File: src/rtl/countdown_timer.sv
// countdown_timer: loadable down-counter with start/busy/done handshake,
// a clock prescaler and optional auto-reload for periodic ticks.
module countdown_timer #(
  parameter int unsigned WIDTH    = 4,
  parameter int unsigned PRESCALE = 1
) (
  input  logic             clock,
  input  logic             reset,
  input  logic [WIDTH-1:0] load_value,
  input  logic             start,
  input  logic             stop,
  input  logic             auto_reload,
  output logic [WIDTH-1:0] count,
  output logic             busy,
  output logic             done
);

  localparam int unsigned PW = (PRESCALE > 1) ? $clog2(PRESCALE) : 1;
  localparam logic [PW-1:0] PRE_LAST = PW'(PRESCALE - 1);

  typedef enum logic {
    S_IDLE,
    S_RUN
  } state_t;

  state_t           r_state, w_state_nx;
  logic [PW-1:0]    r_pre, w_pre_nx;
  logic [WIDTH-1:0] r_reload, w_reload_nx;
  logic             r_flag, w_flag_nx;
  logic [WIDTH-1:0] r_count, w_count_nx;
  logic             r_busy, w_busy_nx;
  logic             r_done, w_done_nx;
  logic             w_tick;

  assign w_tick = (r_pre == PRE_LAST);

  // State and datapath registers; synchronous reset overrides everything.
  always_ff @(posedge clock) begin
    if (reset) begin
      r_state  <= S_IDLE;
      r_pre    <= '0;
      r_reload <= '0;
      r_flag   <= 1'b0;
      r_count  <= '0;
      r_busy   <= 1'b0;
      r_done   <= 1'b0;
    end else begin
      r_state  <= w_state_nx;
      r_pre    <= w_pre_nx;
      r_reload <= w_reload_nx;
      r_flag   <= w_flag_nx;
      r_count  <= w_count_nx;
      r_busy   <= w_busy_nx;
      r_done   <= w_done_nx;
    end
  end

  // Next-state and next-output logic; done is a one-cycle pulse by default.
  always_comb begin
    w_state_nx  = r_state;
    w_pre_nx    = r_pre;
    w_reload_nx = r_reload;
    w_flag_nx   = r_flag;
    w_count_nx  = r_count;
    w_busy_nx   = r_busy;
    w_done_nx   = 1'b0;
    case (r_state)
      S_IDLE: begin
        if (start && !stop) begin
          if (load_value != '0) begin
            w_count_nx  = load_value;
            w_reload_nx = load_value;
            w_flag_nx   = auto_reload;
            w_pre_nx    = '0;
            w_busy_nx   = 1'b1;
            w_state_nx  = S_RUN;
          end else begin
            // Zero-length interval: complete immediately without running.
            w_count_nx = '0;
            w_done_nx  = 1'b1;
          end
        end
      end
      S_RUN: begin
        if (stop) begin
          // Abort wins over a coincident tick; count freezes, no done.
          w_state_nx = S_IDLE;
          w_busy_nx  = 1'b0;
          w_pre_nx   = '0;
          w_flag_nx  = 1'b0;
        end else begin
          w_pre_nx = w_tick ? '0 : r_pre + PW'(1);
          if (w_tick) begin
            if (r_count > WIDTH'(1)) begin
              w_count_nx = r_count - WIDTH'(1);
            end else begin
              w_done_nx = 1'b1;
              if (r_flag) begin
                // Reload edge is itself a tick boundary, so pre is already 0.
                w_count_nx = r_reload;
              end else begin
                w_count_nx = '0;
                w_state_nx = S_IDLE;
                w_busy_nx  = 1'b0;
              end
            end
          end
        end
      end
      default: w_state_nx = S_IDLE;
    endcase
  end

  assign count = r_count;
  assign busy  = r_busy;
  assign done  = r_done;

endmodule

File: config.mk
export PLATFORM = ihp-sg13g2
export DESIGN_NAME = countdown_timer
export DESIGN_NICKNAME = d
export VERILOG_FILES = /design/src/rtl/countdown_timer.sv
export SDC_FILE = /design/constraint.sdc
export NUM_CORES = 1
export LEC_CHECK = 0
export ABC_AREA = 1
export BUFFER_PORTS_ARGS = -buffer_cell sg13g2_buf_4
export CORE_AREA = 22 22 85 88
export CTS_BUF_LIST = sg13g2_buf_8 sg13g2_buf_16
export DETAILED_ROUTE_END_ITERATION = 8
export DIE_AREA = 0 0 107 110
export HOLD_SLACK_MARGIN = 0.12
export PLACE_DENSITY_LB_ADDON = 0.08
export SETUP_SLACK_MARGIN = 0.05
export SYNTH_ARGS = -nofsm -noshare
export SYNTH_HDL_FRONTEND = slang
export SYNTH_SLANG_ARGS = --single-unit
File: constraint.sdc
create_clock -name clock -period 2.3 [get_ports clock]
set_input_delay 0.115 -clock clock [delete_from_list [all_inputs] [get_ports clock]]
set_output_delay 0.115 -clock clock [all_outputs]
set_load 0.05 [all_outputs]
==> out/metrics.yaml, run 1 <==
status:
  outcome: "complete, no violations"
floorplanning:
  tapCellCount: 0
  initial_utilization_pct: 32.56
  num_rows: 17
  die_w_um: 107
  core_mm2: 0.004041
  die_h_um: 110
  io_pins: 15
  fp.dieArea_mm2: 0.01177
synthesis:
  ys_types: 22
  netlist_area_mm2: 0.001315
  synth_cells: 97
  ys_ff_latch: 12
  yosysSeqAreaShare_pct: 44.69
  syn_avg_cell_area_um2: 13.56
  yosysWarnings: 1
detailed_routing:
  drt-wirelength-per-cell_um: 19.24
  wl_metal4_um: 71
  dr.pass1.iters: 4
  drc: 0
  top_layer: "Metal4"
  drt_wl_total_um: 2386
  vias: 642
  avgViaCountPerCell: 5.177
  wl_metal2_um: 1306
  ant_nets: 0
  first_iter_violations: 24
  wl_metal3_um: 1008
sta:
  tightest_slew_ns: 0.3733
  setup_ws_ns: 1.358
  holdWs_ns: 0.1318
  finalMaxSlewViolations: 0
  period_needed_ns: 0.9417
  fmax_mhz: 1062
  relSlewSlack_pct: 85.11
  setup_viol: 0
  drv_fanout: 0
  final.setup_skew_ns: 0.002105
  setup-tns-final_ns: 0
  post-route-period-util_pct: 40.94
  finalHoldViolCount: 0
  rsz0062_at_grt: "false"
clock_network:
  h-tree-depth: 1
  clk_latency_ns: 0.13
  clock_path_buffers: 2
  numCtsBuffers: 3
  clockRootBuffer: "buf_8"
  cts_tree: "done"
  postCtsHoldBufs: 0
  postCtsSetupBuffers: 0
  path_clk_slew_ns: 0.03
  postCtsResizedCells: 0
  numClockSinks: 12
power:
  power.switching_uw: 96.62
  power.internal_uw: 420.6
  power_density_mw_per_mm2: 311.3
  p_seq_share_pct: 58.8
  leakage_nw: 152.5
  max-vdd-ir-drop_uv: 1163
  p_sw_share_pct: 18.68
  clockPowerShare_pct: 28.5
  combPwrFrac_pct: 12.7
  finalPower_uw: 517.4
layout:
  instances_no_fill: 124
  layout_common_cells: "20 x nand2_1, 14 x a21oi_1, 14 x buf_4"
  drive_gt1_share_pct: 24.19
  fill_cells: 275
  layout.nets: 135
  regArea_um2: 587.9
  syn_to_final_growth_pct: 26.34
  multi_input_area_um2: 604.2
  antenna_cells: 0
  layout.cells.most_common: "nand2_1"
worst_hold_path:
  whs_path_depth: 2
  hold_path_class: "in2reg"
  min_to: "count[3]$_SDFFE_PP0P_"
  min_from: "reset"
setup_path:
  timing.rr.start: "r_state$_SDFF_PP0_"
  worst-setup-path-type: "reg2reg"
  r2r_cells: 3
  endpoint_kind: "flop"
  timing.critical_path.required_ns: 2.32
  reg2reg_to: "count[2]$_SDFFE_PP0P_"
  arrival_ns: 0.96
  r2r_setup_slack_ns: 1.36
  cp_max_fo: 8
  startpoint_type: "flop"
placement:
  dpl.cell_count: 121
  gp_congestion: 0.4703
  portBuffers: 14
  dp_hpwl_um: 1964
  dp_slack_ns: 1.373
grt:
  grt_pass1_wl_um: 4046
  antenna_found_initial: 0
  grt_max_degree: 9
  track_usage_pct: 3.244
  grt-ovfl-total: 0
  grt_pass1_vias: 702
run:
  max_cap_violations: 0
layer usage:
| layer | vias up | GRT usage (%) |
|---|---|---|
| Metal5 | - | 0 |
| Metal4 | 0 | 0 |
| Metal1 | 360 | - |
| Metal3 | 7 | 4.936 |
| Metal2 | 275 | 8.415 |
through the flow:
step,util [%],instance area (um2)
4_1_cts,41.13,1662
2_1_floorplan,-,1395
3_5_place_dp,39.38,1591
6_report,41.13,1662
3_3_place_gp,39.38,1591
5_1_grt,41.13,1662
cells by family after synthesis:
logic type             after synthesis  share of synthesized area, %
AND/OR/NAND/NOR                     48                         32.28
buffers and inverters               17                         8.828
AO/OA/AOI/OAI                       18                         12.55
flip-flops                          12                         44.69
XOR/XNOR                             1                         1.103
other                                1                        0.5517
synth_stat cells:
cell type,count,area (um2)
nor3_2,3,48.99
nand4_1,1,10.89
nand3_1,2,18.14
a21oi_1,14,127.0
inv_2,1,7.258
nand2_2,2,21.77
xnor2_1,1,14.52
a22oi_1,1,10.85
o21ai_1,3,27.22
nand2_1,20,145.2
inv_4,1,10.89
tiehi,1,7.258
and3_2,1,12.70
buf_1,2,14.52
nor2_1,8,58.06
nor2b_2,1,12.70
nor2b_1,6,54.43
nor2_2,3,32.66
inv_8,1,18.14
inv_1,12,65.32
dfrbpq_1,12,587.9
and2_1,1,9.072
state kept, by name, summed over array words and instances (netlist names):
name / flops
done: 1
count: 4
r_flag: 1
r_reload: 4
busy: 1
r_state: 1
power by group through the flow:
| stage | Combinational, mW | Clock, mW | Sequential [mW] |
|---|---|---|---|
| 2_1_floorplan | 0.0348 | 0 | 0.314 |
| 3_3_place_gp | 0.0661 | 0 | 0.307 |
| 3_5_place_dp | 0.0660 | 0 | 0.307 |
| 4_1_cts | 0.0662 | 0.154 | 0.305 |
| 5_1_grt | 0.0737 | 0.158 | 0.305 |
| 6_report | 0.0655 | 0.147 | 0.304 |
final cells by class:
cell class	instances	area share (%)
multi-input combinational	67	36.35
sequential	12	35.37
timing repair buffer	15	12.66
inverter	15	6.114
tie	12	5.240
clock buffer	3	4.258
worst max-delay path, stage by stage, from the launching register on:
cell and delay, ns:
dfrbpq_1 0.25, o21ai_1 0.35, a21oi_1 0.13, nor2b_1 0.09
worst max-delay path by stage:
stage | startpoint | endpoint | depth (start not counted)
2_1_floorplan | count[1]$_SDFFE_PP0P_ | count[3]$_SDFFE_PP0P_ | 7
3_3_place_gp | r_state$_SDFF_PP0_ | count[1]$_SDFFE_PP0P_ | 4
3_5_place_dp | r_state$_SDFF_PP0_ | count[1]$_SDFFE_PP0P_ | 4
4_1_cts | r_state$_SDFF_PP0_ | count[1]$_SDFFE_PP0P_ | 4
5_1_grt | r_state$_SDFF_PP0_ | count[0]$_SDFFE_PP0P_ | 6
6_report | r_state$_SDFF_PP0_ | count[2]$_SDFFE_PP0P_ | 3
(Power assumes the default switching activity.)
==> inputs of run 2 (changes only) <==
clock period = 0.8 ns   (was 2.3 ns; I/O delays follow)
==> out/metrics.yaml, run 2 (synthesis results as in run 1) <==
power:
  p_seq_share_pct: 56.7
  power_density_mw_per_mm2: 816.8
  max-vdd-ir-drop_uv: 13630
  power.switching_uw: 298.2
  leakage_nw: 138.7
  clockPowerShare_pct: 28.1
  power.internal_mw: 1.246
  finalPower_mw: 1.544
  p_sw_share_pct: 19.31
  combPwrFrac_pct: 15.2
status:
  violations: "negative setup slack"
  outcome: "finished with violations"
clock_network:
  path_clk_slew_ns: 0.03
  numCtsBuffers: 3
  clockRootBuffer: "buf_8"
  postCtsHoldBufs: 3
  clk_latency_ns: 0.13
  clock_path_buffers: 2
  h-tree-depth: 1
  cts_tree: "done"
  numClockSinks: 12
detailed_routing:
  vias: 719
  dr.pass1.iters: 4
  drt-wirelength-per-cell_um: 17.88
  ant_nets: 0
  drc: 0
  avgViaCountPerCell: 4.959
  first_iter_violations: 39
  drt_wl_total_um: 2593
sta:
  fmax_mhz: 1215
  holdWs_ns: 0.06202
  final.setup_skew_ns: 0.002530
  period_needed_ns: 0.8230
  setup-tns-final_ns: -0.03899
  drv_fanout: 0
  finalMaxSlewViolations: 0
  setup_viol: 4
  tightest_slew_ns: 0.1557
  rsz0062_at_grt: "true"
  relSlewSlack_pct: 93.79
  post-route-period-util_pct: 102.9
  finalHoldViolCount: 0
  setup_ws_ns: -0.02298
setup_path:
  crit_buf_inv: 0
  cp_max_fo: 5
  arrival_ns: 0.83
  max_stage_delay_ns: 0.19
  path_common_cell: "nand2_1"
  endpoint_kind: "flop"
  timing.critical_path.required_ns: 0.81
  worstPathCellList: "nor2_2 -> nand2_2 -> nor2b_2 -> nand2_1 -> nand2_1 -> nand2_1 -> a21oi_1"
  cp_slowest_cell: "dfrbpq_2"
  startpoint_type: "flop"
  worst-setup-path-type: "reg2reg"
  crit_family: "simple AND/OR/NAND/NOR gates"
layout:
  layout_common_cells: "16 x buf_1, 14 x buf_4, 13 x inv_1, 13 x nand2_1, 13 x a21oi_1"
  syn_to_final_growth_pct: 43.72
  fill_cells: 272
  antenna_cells: 0
  multi_input_area_um2: 642.3
  drive_gt1_share_pct: 32.41
  final_util_pct: 46.79
  layout.cells.most_common: "buf_1"
  regArea_um2: 596.9
  layout.nets: 155
grt:
  track_usage_pct: 3.316
  grt_pass1_wl_um: 4305
  antenna_found_initial: 0
  grt-ovfl-total: 0
  grt_max_degree: 8
  grt_pass1_vias: 762
floorplanning:
  core_mm2: 0.004041
  initial_utilization_pct: 32.56
  tapCellCount: 0
  die_w_um: 107
  fp.dieArea_mm2: 0.01177
  die_h_um: 110
  io_pins: 15
  num_rows: 17
worst_hold_path:
  hold_path_class: "in2reg"
run:
  max_cap_violations: 0
placement:
  dp_hpwl_um: 2054
  gp_congestion: 0.4750
  portBuffers: 14
run 2: changes by cell type in the layout (fill, tap and decap cells not counted), moves of 2 or more:
cell,previous run,this run
buf_1,1,16
nand2_1,20,13
nand2_2,2,9
dfrbpq_2,0,5
dfrbpq_1,12,7
nor2_1,8,6
buf_2,0,2
nor2_2,3,5
dlygate4sd3_1,0,3
run 2: final cells by class:
type	count	share of cell area, %
tie cells	12	4.607
clock inverters	1	0.2879
inverters	15	5.374
repair buffers	35	20.44
flip-flops and latches	12	31.57
clock buffers	3	3.743
multi-input cells	67	33.97
run 2: metrics by stage:
step | area (um2) | cells | worst slack [ns]
6_report | 1891 | 145 | -0.02298
3_5_place_dp | 1675 | 131 | -0.01971
4_1_cts | 1834 | 142 | 0.002834
3_3_place_gp | 1675 | 131 | -0.01857
5_1_grt | 1891 | 145 | -0.08838
2_1_floorplan | 1404 | 108 | 0.008788
run 2: final timing paths:
check,endpoint,start,slack (ns),depth (start not counted)
setup / recovery,count[0]$_SDFFE_PP0P_,count[1]$_SDFFE_PP0P_,-0.02,7
hold / removal,count[0]$_SDFFE_PP0P_,reset,0.06,2
setup reg to reg,count[0]$_SDFFE_PP0P_,count[1]$_SDFFE_PP0P_,-0.02,7
hold reg to reg,r_reload[2]$_SDFFE_PP0P_,r_reload[2]$_SDFFE_PP0P_,0.31,2
run 2: power groups by stage:
stage               logic [mW]  registers, mW  clock network, mW
floorplan               0.0998          0.908                  0
global placement         0.208          0.882                  0
detailed placement       0.207          0.882                  0
CTS                      0.224          0.874              0.452
global route             0.259          0.877              0.466
finish                   0.235          0.875              0.434
run 2: per-layer routing:
layer / up-vias / global-route usage, % / wire [um]
Metal3: 6 / 5.382 / 1167
Metal1: 398 / - / -
Metal5: - / 0 / 0
Metal2: 315 / 8.170 / 1404
Metal4: 0 / 0 / 20
run 2: timing repair:
action                                  CTS  global route
endpoints found under the hold margin     7             4
gates resized for setup                   2             9
endpoints found under the setup margin   11            12
pin swaps                                 2             4
setup buffers                             4             3
run 2: worst reg2reg max path, stage by stage (launching register included):
cell and delay [ns]:
dfrbpq_2 0.19, nor2_2 0.08, nand2_2 0.10, nor2b_2 0.10, nand2_1 0.07, nand2_1 0.04, nand2_1 0.05, a21oi_1 0.06
==> inputs of run 3 (changes only) <==
CAP_MARGIN = 10   (was unset)
SETUP_SLACK_MARGIN = unset   (was 0.05)
==> out/metrics.yaml, run 3 (synthesis results as in run 1) <==
power:
  max-vdd-ir-drop_uv: 14480
  power_density_mw_per_mm2: 807.6
  finalPower_mw: 1.541
  leakage_nw: 141.7
sta:
  rsz0062_at_grt: "true"
  holdWs_ns: 0.1259
  setup_viol: 4
  post-route-period-util_pct: 103.6
  tightest_slew_ns: 0.1368
  relSlewSlack_pct: 94.54
  final.setup_skew_ns: 0.001435
  fmax_mhz: 1207
  setup_ws_ns: -0.02881
  finalMaxSlewViolations: 0
  period_needed_ns: 0.8288
  setup-tns-final_ns: -0.05698
  finalHoldViolCount: 0
  drv_fanout: 0
floorplanning:
  fp.dieArea_mm2: 0.01177
  tapCellCount: 0
  initial_utilization_pct: 32.56
  io_pins: 15
  num_rows: 17
  die_w_um: 107
  die_h_um: 110
  core_mm2: 0.004041
detailed_routing:
  drt-wirelength-per-cell_um: 17.79
  drt_wl_total_um: 2597
  vias: 706
  avgViaCountPerCell: 4.836
  ant_nets: 0
  drc: 0
  dr.pass1.iters: 4
  first_iter_violations: 34
clock_network:
  numCtsBuffers: 3
  path_clk_slew_ns: 0.03
  numClockSinks: 12
  cts_tree: "done"
  clockRootBuffer: "buf_8"
  h-tree-depth: 1
  clk_latency_ns: 0.13
  clock_path_buffers: 2
setup_path:
  startpoint_type: "flop"
  worst-setup-path-type: "reg2reg"
  arrival_ns: 0.84
  endpoint_kind: "flop"
  r2r_setup_slack_ns: -0.03
  cp_max_fo: 4
  timing.critical_path.required_ns: 0.81
placement:
  place_area_mm2: 0.001673
  portBuffers: 14
  dp_hpwl_um: 2047
  dp_slack_ns: -0.04980
  gp_congestion: 0.4745
layout:
  layout_common_cells: "19 x buf_1, 14 x buf_4, 13 x nand2_1"
  layout.nets: 157
  fill_cells: 258
  layout.cells.most_common: "buf_1"
  syn_to_final_growth_pct: 45.10
  antenna_cells: 0
  final_area_mm2: 0.001909
  drive_gt1_share_pct: 32.88
grt:
  antenna_found_initial: 0
  grt_pass1_wl_um: 4240
  grt_max_degree: 9
  grt_pass1_vias: 768
  grt-ovfl-total: 0
  track_usage_pct: 3.361
worst_hold_path:
  hold_path_class: "in2reg"
run:
  max_cap_violations: 0
status:
  outcome: "finished with violations"
  violations: "negative setup slack"
[run 3: cell types whose count changed in the layout (fill, tap and decap cells not counted)]
| cell | delta |
|---|---|
| inv_1 | -1 |
| a21oi_1 | -2 |
| a21oi_2 | +2 |
| buf_1 | +3 |
| buf_2 | -1 |
[run 3: repair_timing]
action | in CTS | in global routing
gates resized for setup | 2 | 11
hold buffers | 3 | 0
setup endpoints to repair | 8 | 10
setup buffers | 4 | 5
pin swaps | 3 | 8
cloned | 0 | 0
hold endpoints to repair | 6 | 0
[run 3: stage by stage]
stage                     std cells  utilization, %
after global routing            146           47.24
after detailed placement        131           41.40
after floorplan                 108               -
final                           146           47.24
after global placement          131           41.40
after CTS                       141           45.26
[run 3: power by group]
group          switching (mW)  internal, mW
logic                   0.127         0.110
registers              0.0198         0.858
clock network           0.150         0.276
total                   0.296          1.24
[run 3: worst max-delay path, cell delays in order, from the launching register on]
cell and delay, ns:
dfrbpq_2 0.20, nor2_2 0.07, nand2_2 0.08, buf_1 0.10
o21ai_1 0.11, and2_1 0.12, nor3_2 0.04
[run 3: routing by layer]
layer / global-route usage [%] / vias up / wire, um
Metal4: 0 / 0 / 78
Metal3: 5.478 / 11 / 1146
Metal5: 0 / - / 0
Metal1: - / 401 / -
Metal2: 8.252 / 294 / 1372
[run 3: cell type report]
| type | instances | area (um2) | area share (%) |
|---|---|---|---|
| tie cells | 12 | 87.09 | 4.563 |
| inverters | 15 | 101.6 | 5.323 |
| flip-flops and latches | 12 | 596.9 | 31.27 |
| clock buffers | 3 | 70.76 | 3.707 |
| repair buffers | 37 | 399.2 | 20.91 |
| multi-input cells | 67 | 653.2 | 34.22 |
[run 3: worst paths after layout]
check / start / end / cells past startpoint
setup / recovery: count[2]$_SDFFE_PP0P_ / busy$_SDFFE_PP0P_ / 6
hold / removal: load_value[0] / r_reload[0]$_SDFFE_PP0P_ / 3
setup reg to reg: count[2]$_SDFFE_PP0P_ / busy$_SDFFE_PP0P_ / 6
hold reg to reg: r_reload[3]$_SDFFE_PP0P_ / r_reload[3]$_SDFFE_PP0P_ / 2
